<file path="src/rtl/instruction_fetch_unit.sv">
// Instruction fetch unit: slaves the program counter, fetches one word per
// address over a req/ack memory port, hands it to the decoder over
// valid/ready, and retries a fetch that times out.
module instruction_fetch_unit #(
  parameter int ADDR_W   = 16,
  parameter int DATA_W   = 16,
  parameter int MAX_WAIT = 8
) (
  input  logic              clk,
  input  logic              Fetch_Rst,
  input  logic [ADDR_W-1:0] inst_addr,
  output logic              Pc_Ld,
  output logic [ADDR_W-1:0] Pc_addr_in,
  output logic              Mem_Req,
  output logic [ADDR_W-1:0] Mem_Addr,
  input  logic              Mem_Ack,
  input  logic [DATA_W-1:0] Mem_Data,
  output logic [DATA_W-1:0] Inst_Out,
  output logic              Inst_Valid,
  input  logic              Inst_Ready,
  input  logic              Br_Taken,
  input  logic [ADDR_W-1:0] Br_Target,
  output logic              Fetch_Err
);

  localparam int CNT_W = (MAX_WAIT > 2) ? $clog2(MAX_WAIT) : 1;
  localparam logic [CNT_W-1:0] WAIT_LAST = CNT_W'(MAX_WAIT - 1);

  typedef enum logic [1:0] {
    IDLE,
    FETCH,
    RETRY,
    HOLD
  } state_t;

  state_t            state;
  logic [ADDR_W-1:0] fetch_addr;
  logic [ADDR_W-1:0] next_addr;
  logic [CNT_W-1:0]  wait_cnt;

  // Next PC: branch target when taken, otherwise sequential (wraps at the top)
  always_comb begin
    next_addr = Br_Taken ? Br_Target : fetch_addr + ADDR_W'(1);
  end

  // Fetch sequencer with registered outputs; Fetch_Err defaults low so it pulses
  always_ff @(posedge clk or posedge Fetch_Rst) begin
    if (Fetch_Rst) begin
      state      <= IDLE;
      Pc_Ld      <= 1'b0;
      Pc_addr_in <= '0;
      Mem_Req    <= 1'b0;
      Mem_Addr   <= '0;
      Inst_Out   <= '0;
      Inst_Valid <= 1'b0;
      Fetch_Err  <= 1'b0;
      fetch_addr <= '0;
      wait_cnt   <= '0;
    end else begin
      Fetch_Err <= 1'b0;
      unique case (state)
        IDLE: begin
          fetch_addr <= inst_addr;
          Pc_Ld      <= 1'b1;
          Pc_addr_in <= inst_addr;
          Mem_Req    <= 1'b1;
          Mem_Addr   <= inst_addr;
          state      <= FETCH;
        end
        FETCH: begin
          // an ack arriving on the timeout cycle takes priority over the error
          if (Mem_Ack) begin
            Inst_Out   <= Mem_Data;
            Inst_Valid <= 1'b1;
            Mem_Req    <= 1'b0;
            wait_cnt   <= '0;
            state      <= HOLD;
          end else if (wait_cnt == WAIT_LAST) begin
            Fetch_Err <= 1'b1;
            Mem_Req   <= 1'b0;
            wait_cnt  <= '0;
            state     <= RETRY;
          end else begin
            wait_cnt <= wait_cnt + CNT_W'(1);
          end
        end
        RETRY: begin
          Mem_Req <= 1'b1;
          state   <= FETCH;
        end
        HOLD: begin
          if (Inst_Ready) begin
            fetch_addr <= next_addr;
            Pc_addr_in <= next_addr;
            Mem_Addr   <= next_addr;
            Mem_Req    <= 1'b1;
            Inst_Valid <= 1'b0;
            state      <= FETCH;
          end
        end
        default: state <= IDLE;
      endcase
    end
  end

endmodule

</file>
<file path="config.mk">
export PLATFORM = ihp-sg13g2
export DESIGN_NAME = instruction_fetch_unit
export DESIGN_NICKNAME = d
export VERILOG_FILES = /design/src/rtl/instruction_fetch_unit.sv
export SDC_FILE = /design/constraint.sdc
export NUM_CORES = 1
export LEC_CHECK = 0
export ABC_CLOCK_PERIOD_IN_PS = 1200
export BUFFER_PORTS_ARGS = -buffer_cell sg13g2_buf_1
export CAP_MARGIN = 20
export CORE_ASPECT_RATIO = 1.4
export CORE_MARGIN = 24
export CORE_UTILIZATION = 40
export DETAILED_ROUTE_END_ITERATION = 8
export GPL_TIMING_DRIVEN = 0
export HOLD_SLACK_MARGIN = 0.1
export PLACE_DENSITY_LB_ADDON = 0.3
export SYNTH_ARGS = -nofsm -noshare
export SYNTH_HDL_FRONTEND = slang
export SYNTH_SLANG_ARGS = --single-unit
</file>
<file path="constraint.sdc">
create_clock -name clk -period 1.2 [get_ports clk]
set_clock_uncertainty 0.1 [all_clocks]
set_input_delay 0.24 -clock clk [delete_from_list [all_inputs] [get_ports clk]]
set_output_delay 0.24 -clock clk [all_outputs]
set_load 0.005 [all_outputs]
</file>
After elaboration in Yosys (flattened, before gate mapping)
Index checks and enable logic that the tools add are counted.
Cells by class
  eq/ne operators: 7
  mux-type cells: 19
  reductions and logical operators: 8
  add/sub/neg operators: 2
Operator list (number)
  16-bit two-way mux: 2
  16-bit case mux with 2 select lines: 1
  16-bit by 1-bit adder with 16-bit output, second input constant: 1
  1-bit two-way mux: 8
  2-bit two-way mux: 3
  3-bit two-way mux: 2
  2-bit case mux with 3 select lines: 1
  2-bit AND reduction: 3
  2-bit equality test, second input constant: 2
  2-bit != test, second input constant: 2
  2-bit nonzero test: 2
  3-bit by 1-bit adder with 3-bit output, second input constant: 1
  3-bit equality test, second input constant: 1
  3-bit != test, second input constant: 1
  1-bit case mux with 3 select lines: 1
  3-bit AND reduction: 1
  2-bit by 1-bit equality test with 1-bit output, second input constant: 1
  2-bit logical NOT: 1
  1-bit case mux with 2 select lines: 1
  2-bit OR reduction: 1
Word-level totals
  bits in registers: 41
  output and inout port bits: 52
  input bits: 53
  logic and storage cells: 44

Logic depth before layout (Yosys ltp)
Gate-level depths: netlist of the first run.
  word-level depth: 4
  mapped depth: 7
  gate-level depth less buffers: 5

Worst setup path before layout of the first run
No wires, ideal clock.
  path type: flip-flop to flip-flop
  start: reg fetch_addr[0]
  end: reg fetch_addr[15]
  path slack: -6 ps
  stages on the path, launching flop included: 6
  path buffers: 0
  data required time: 962 ps
  period minus slack after synthesis: 1206 ps
  arrival time: 968 ps
  library setup time: 138 ps
  path through: dfrbpq_1 > nand3_1 > nor4_2 > nand3_1 > xor2_1 > a221oi_1
Between the ends
  longest elaborated chain between the ends: 4
RTL lines
  start, declared: line 37  | logic [ADDR_W-1:0] fetch_addr;
  start signal, assigned: line 63  | fetch_addr <= inst_addr;
  start signal, assigned: line 93  | fetch_addr <= next_addr;
  16-bit by 1-bit adder with 16-bit output: line 43  | next_addr = Br_Taken ? Br_Target : fetch_addr + ADDR_W'(1);
  16-bit two-way mux: line 43
  16-bit two-way mux: line 92  | if (Inst_Ready) begin
  16-bit case mux with 2 select lines: line 61  | unique case (state)
Every way passes these cells. The select of a mux whose other input is x is not followed.
A chain may end at the register's enable or synchronous reset.

Worst setup path after layout of the first run
  start: reg fetch_addr[1]
  end: reg fetch_addr[15]
Same word-level chain as after synthesis.

==> run_results.csv, run 1 <==
group,metric,value,unit
run_status,status,"complete, but fails checks",
run_status,violations,"negative setup slack",
global_route,grt_max_degree,9,
finish,fill_cells,555,
die,core-area,0.0101,mm2
global_route,track_usage,0.0684,
route,avgViaCountPerCell,5.43,
power_and_ir_drop,cellPowerDensity,859,mW/mm2
yosys,seq_area_frac_synth,0.479,
placement,place.gp.congestion,0.574,
power_and_ir_drop,power.leakage,291,nW
route,first_pass_iters,4,
timing,hold_viol_final,0,
die,dieArea,0.0227,mm2
die,dieHeight,169,um
finish,stdcell_count,455,
clock_tree,cts-htree-levels,3,
route,metal4_length,357,um
global_route,grt_overflow,0,
timing,rsz0062_at_grt,"yes",
yosys,syn_area_per_cell,16.1,um2
yosys,synth.distinct_cells,29,
timing,drv_fanout,0,
power_and_ir_drop,power.total,5.21,mW
route,drt_wl_total,11.9,mm
die,io_pins,105,
power_and_ir_drop,ir_drop,5.77,mV
timing,worst_slack,-55.2,ps
worst_hold_path,hold_class,"in2reg",
clock_tree,cts_buffer_depth,2,
finish,diodes,0,
worst_setup_path,worstPathBufferInverterCount,2,
clock_tree,clk_latency,230,ps
placement,dpl.hpwl,8.84,mm
finish,nNetsFinal,503,
yosys,synth_warnings,1,
timing,whs,112,ps
clock_tree,clkSinkCount,41,
route,post_drt_wl_per_cell,26.2,um
worst_setup_path,path_class,"reg2reg",
yosys,netlist_area,0.00419,mm2
placement,dp_slack,-305,ps
finish,multi_input_area,0.00191,mm2
worst_setup_path,cpMaxStageDelayCell,"dfrbpq_2",
global_route,grt_pass1_wl,16.9,mm
clock_tree,clk_pin_slew,50,ps
route,drt-initial-drc-count,147,
finish,layout-drive-gt1-share,0.134,
timing,worst_pin_slew,270,ps
timing,final.setup.tns,-118,ps
worst_setup_path,cp_common_cell,"nand3_1",
timing,slew_headroom,0.892,
route,wl_metal3,4.92,mm
worst_setup_path,crit_chain,"buf_8, nand3_1, buf_4, nor4_2, nand3_1, xor2_1, a221oi_1",
global_route,grt_pass1_vias,2341,
route,antenna_left,0,
timing,fin_crit,1260,ps
worst_setup_path,required,1190,ps
yosys,syn_nets,313,
route,drc,0,
worst_setup_path,end_kind,"flip-flop",
yosys,synth_seq_cells,41,
die,start_util,0.414,
worst_setup_path,critPathMaxFanout,4,
timing,finalCritPeriodShare,1.05,
route,wl_metal2,6.66,mm
placement,port_buffers,104,
worst_setup_path,crit_arrival,1240,ps
worst_setup_path,start_kind,"flip-flop",
yosys,ys.flop_type,"dfrbpq_1",
placement,dp_cells,383,
timing,setup_violations,4,
clock_tree,cts-root-buf,"buf_4",
clock_tree,cts_tree,"done",
yosys,synth_cells,260,
finish,areaGrowthSynthToFinish,44.7,%
die,taps,0,
worst_setup_path,slowest_delay,200,ps
flow_run,cap_violations,0,
timing,finalMaxSlewViolations,0,
timing,clock.fmax,0.797,GHz
worst_setup_path,cp_top_family,"simple AND/OR/NAND/NOR gates",
route,vias,2470,
global_route,antenna_found_initial,0,
clock_tree,cts_buffers,9,
die,fp.dieW,134,um
die,rows,31,
finish,ff_latch_area,0.00203,mm2
==> synth_stat cells (4+ instances only) <==
cell | n | area share
a21o_1 | 4 | 0.012
a21oi_1 | 23 | 0.050
a221oi_1 | 4 | 0.014
and2_1 | 6 | 0.013
buf_1 | 20 | 0.035
buf_2 | 4 | 0.0087
dfrbpq_1 | 41 | 0.48
inv_1 | 16 | 0.021
mux2_1 | 20 | 0.087
nand2_1 | 24 | 0.042
nand2b_1 | 7 | 0.015
nand3_1 | 8 | 0.017
nand4_1 | 4 | 0.010
nor2_1 | 12 | 0.021
nor3_1 | 7 | 0.015
o21ai_1 | 32 | 0.069
xnor2_1 | 5 | 0.017
xor2_1 | 5 | 0.017
==> stage by stage <==
stage                util  instance area [um2]
detailed placement  0.502                 5080
global route        0.599                 6060
CTS                 0.567                 5740
global placement    0.489                 4950
finish              0.599                 6060
floorplan               -                 4190
==> report_power, final <==
| part | internal, mW | switching [mW] |
|---|---|---|
| logic | 0.976 | 0.827 |
| registers | 2.53 | 0.257 |
| clock network | 0.293 | 0.321 |
==> flip-flops by register name, indices dropped and copies added (netlist names) <==
signal      count
Pc_Ld           1
Mem_Req         1
state           2
wait_cnt        3
Inst_Out       16
fetch_addr     16
Inst_Valid      1
Fetch_Err       1
==> placed cells by master (no fill, tap or decap), drive strengths merged <==
cell type	instances
a22oi	3
a221oi	4
or3	3
and2	6
nand4	4
nor2b	1
o21ai	32
a21o	4
xor2	5
mux2	21
nand2	24
a21oi	23
nor2	13
nand2b	7
nand3	8
and4	2
nor4	2
nor3	7
dfrbpq	41
or2	1
dlygate4sd3	18
inv	23
xnor2	5
buf	197
nand3b	1
==> area by class of cell <==
class / count / share of cell area
clock inverter: 7 / 0.00628
inverter: 16 / 0.0153
sequential: 41 / 0.335
buffer: 27 / 0.0434
clock buffer: 9 / 0.0215
timing repair buffer: 179 / 0.265
multi-input combinational: 176 / 0.314
==> layer usage <==
layer	vias up	part of all wire	GRT usage
Metal5	-	0	0
Metal4	0	0.030	0.00162
Metal3	51	0.41	0.0975
Metal2	1111	0.56	0.184
Metal1	1308	-	-
==> worst reg2reg max path: cells and delay by family, from the launching register on <==
kind	cells	stage delay (ps)
buffers and inverters	2	170
AND/OR/NAND/NOR	3	370
XOR/XNOR	1	130
AO/OA/AOI/OAI	1	150
flip-flops	1	200
==> kinds of logic after synthesis <==
logic type	synth area share
buffers and inverters	0.0745
XOR/XNOR	0.0346
flip-flops	0.479
multiplexers	0.0914
AO/OA/AOI/OAI	0.153
AND/OR/NAND/NOR	0.167
==> what timing repair did <==
| action | 4_1_cts | 5_1_grt |
|---|---|---|
| endpoints found under the setup margin | 22 | 22 |
| hold endpoints to repair | 13 | 5 |
| hold buffers | 13 | 5 |
| gates resized for setup | 34 | 18 |
| setup buffers | 16 | 22 |
| pin swaps | 12 | 15 |
==> path summary, 6_finish.rpt <==
path                                      startpoint                         end  slack (ps)  depth (start not counted)
max                        fetch_addr[1]$_DFFE_PP0P_  fetch_addr[15]$_DFFE_PP0P_         -60                          7
min                                    Br_Target[12]  fetch_addr[12]$_DFFE_PP0P_         110                          3
max reg2reg                fetch_addr[1]$_DFFE_PP0P_  fetch_addr[15]$_DFFE_PP0P_         -60                          7
min reg2reg                        Pc_Ld$_DFFE_PP0P_           Pc_Ld$_DFFE_PP0P_         190                          1
max in group asynchronous                  Fetch_Rst  fetch_addr[15]$_DFFE_PP0P_         130                          5
min in group asynchronous                  Fetch_Rst   fetch_addr[9]$_DFFE_PP0P_         260                          3
No activity file was read; power rests on OpenSTA's default activity.
==> inputs of run 2 (changes only) <==
MAX_ROUTING_LAYER = Metal4   (was unset)
==> run 2 against run 1 <==
The run still ends with negative setup slack unresolved; register-to-register slack is essentially flat; combinational power about the same; worst setup slack worse by 3.4 ps; total power is 0.14% lower; clock-buffer cell count stayed put; sequential power hardly changed; maximum frequency is 0.27% lower; die area did not move; sequential share of layout area hardly changed; global-route usage up 2.6 points; sequential cell count is the same; hold slack got worse by 2.0 ps.
==> run_results.csv, run 2 (synthesis results as in run 1) <==
group,metric,value,unit
worst_setup_path,crit_arrival,1240,ps
route,avgViaCountPerCell,5.43,
worst_setup_path,startpoint,"fetch_addr[1]$_DFFE_PP0P_",
global_route,grt_pass1_vias,2352,
timing,final.setup.tns,-134,ps
worst_setup_path,path_class,"reg2reg",
clock_tree,cts-htree-levels,3,
power_and_ir_drop,power.total,5.20,mW
route,first_pass_iters,4,
worst_setup_path,cp_common_cell,"nand3_1",
worst_setup_path,reg2reg_slack,-60,ps
worst_setup_path,timing.rr.end,"fetch_addr[15]$_DFFE_PP0P_",
power_and_ir_drop,power.share.clock,0.119,
power_and_ir_drop,pwr-share-comb,0.344,
timing,clock.fmax,0.795,GHz
finish,areaGrowthSynthToFinish,44.6,%
worst_setup_path,worstSetupEndpoint,"fetch_addr[15]$_DFFE_PP0P_",
global_route,track_usage,0.0949,
die,taps,0,
run_status,violations,"negative setup slack",
timing,setup_violations,4,
timing,slew_headroom,0.893,
finish,fill_cells,556,
timing,finalMaxSlewViolations,0,
global_route,grt_max_degree,9,
placement,dpl_cell_area,0.00508,mm2
finish,stdcell_count,455,
route,drt_wl_total,11.9,mm
worst_setup_path,slowest_delay,200,ps
finish,nNetsFinal,503,
worst_setup_path,crit_chain,"buf_8, nand3_1, buf_4, nor4_2, nand3_1, xor2_1, a221oi_1",
clock_tree,clkSinkCount,41,
die,dieArea,0.0227,mm2
route,drt-initial-drc-count,118,
timing,fin_crit,1260,ps
power_and_ir_drop,swShare,0.271,
worst_setup_path,cpMaxStageDelayCell,"dfrbpq_2",
placement,place.gp.congestion,0.697,
worst_setup_path,reg2reg_from,"fetch_addr[1]$_DFFE_PP0P_",
route,drc,0,
worst_setup_path,end_kind,"flip-flop",
finish,fin_util,0.598,
timing,rsz0062_at_grt,"yes",
flow_run,cap_violations,0,
finish,diodes,0,
power_and_ir_drop,power.leakage,291,nW
placement,dpl.hpwl,8.84,mm
route,antenna_left,0,
timing,drv_fanout,0,
die,fp.dieW,134,um
timing,whs,110,ps
worst_hold_path,hold_class,"in2reg",
finish,largestRegisters,"Inst_Out: 16 flops, fetch_addr: 16 flops, wait_cnt: 3 flops",
clock_tree,clk_pin_slew,50,ps
worst_setup_path,required,1180,ps
placement,dp_cells,383,
timing,worst_pin_slew,269,ps
placement,port_buffers,104,
route,vias,2470,
worst_setup_path,critPathMaxFanout,4,
power_and_ir_drop,netSwitchingPower,1.41,mW
timing,worst_slack,-58.6,ps
clock_tree,cts-root-buf,"buf_4",
placement,dp_slack,-305,ps
finish,mostFrequentLayoutCell,"buf_1",
power_and_ir_drop,pwr-share-seq,0.537,
timing,finalCritPeriodShare,1.05,
finish,final_area,0.00606,mm2
global_route,grt_pass1_wl,17.0,mm
finish,multi_input_area,0.00191,mm2
die,dieHeight,169,um
power_and_ir_drop,power.internal,3.79,mW
global_route,antenna_found_initial,0,
power_and_ir_drop,ir_drop,7.42,mV
worst_setup_path,worstPathBufferInverterCount,2,
die,core-area,0.0101,mm2
timing,hold_viol_final,0,
worst_setup_path,worst-path-stages,7,
clock_tree,clk_latency,230,ps
clock_tree,cts_tree,"done",
clock_tree,cts_buffers,9,
worst_setup_path,rr_worst_depth,7,
die,start_util,0.414,
clock_tree,cts_buffer_depth,2,
global_route,grt_overflow,0,
finish,layout-drive-gt1-share,0.134,
die,rows,31,
worst_setup_path,cp_top_family,"simple AND/OR/NAND/NOR gates",
die,io_pins,105,
finish,ff_latch_area,0.00203,mm2
route,post_drt_wl_per_cell,26.2,um
worst_setup_path,start_kind,"flip-flop",
finish,final_cell_mix,"161 x buf_1, 32 x o21ai_1, 30 x dfrbpq_1",
run_status,status,"complete, but fails checks",
power_and_ir_drop,cellPowerDensity,859,mW/mm2
==> run 2: repair_timing <==
item	4_1_cts	5_1_grt
hold buffers	13	5
pin swaps	12	15
gates resized for setup	34	17
setup buffers	16	22
endpoints found under the hold margin	13	5
endpoints found under the setup margin	22	22
==> run 2: layout make-up <==
type                    count  share of cell area
plain buffers              27              0.0434
repair buffers            179               0.263
multi-input cells         176               0.315
clock buffers               9              0.0216
clock inverters             7             0.00629
inverters                  16              0.0150
flip-flops and latches     41               0.335
==> run 2: metal layers <==
layer	vias up	global-route usage	routed length, um
Metal3	41	0.0973	4910
Metal1	1308	-	-
Metal2	1121	0.185	6700
Metal5	-	-	0
Metal4	0	0.00162	301
==> run 2: worst reg2reg max path: cells and delay by family, from the launching register on <==
kind	cells	stage delay, ps
buffers and inverters	2	170
DFF	1	200
AOI/OAI and AO/OA	1	150
and+or+nand+nor	3	380
xor gates and xnor gates	1	120
==> run 2: how the worst min path moves through the flow <==
stage,startpoint,to,slack (ps),cells past startpoint
3_3_place_gp,Pc_Ld$_DFFE_PP0P_,Pc_Ld$_DFFE_PP0P_,170,1
6_report,Br_Target[12],fetch_addr[12]$_DFFE_PP0P_,110,3
4_1_cts,inst_addr[0],fetch_addr[0]$_DFFE_PP0P_,100,3
3_5_place_dp,Pc_Ld$_DFFE_PP0P_,Pc_Ld$_DFFE_PP0P_,180,1
5_1_grt,Br_Target[12],fetch_addr[12]$_DFFE_PP0P_,100,3
2_1_floorplan,Pc_Ld$_DFFE_PP0P_,Pc_Ld$_DFFE_PP0P_,170,1
==> run 2: power groups by stage <==
stage / clock network [mW] / registers (mW) / logic, mW
after detailed placement: 0 / 2.81 / 1.44
after floorplan: 0 / 2.79 / 0.778
after global routing: 0.697 / 2.84 / 1.99
final: 0.619 / 2.79 / 1.79
after CTS: 0.632 / 2.81 / 1.63
after global placement: 0 / 2.83 / 1.34
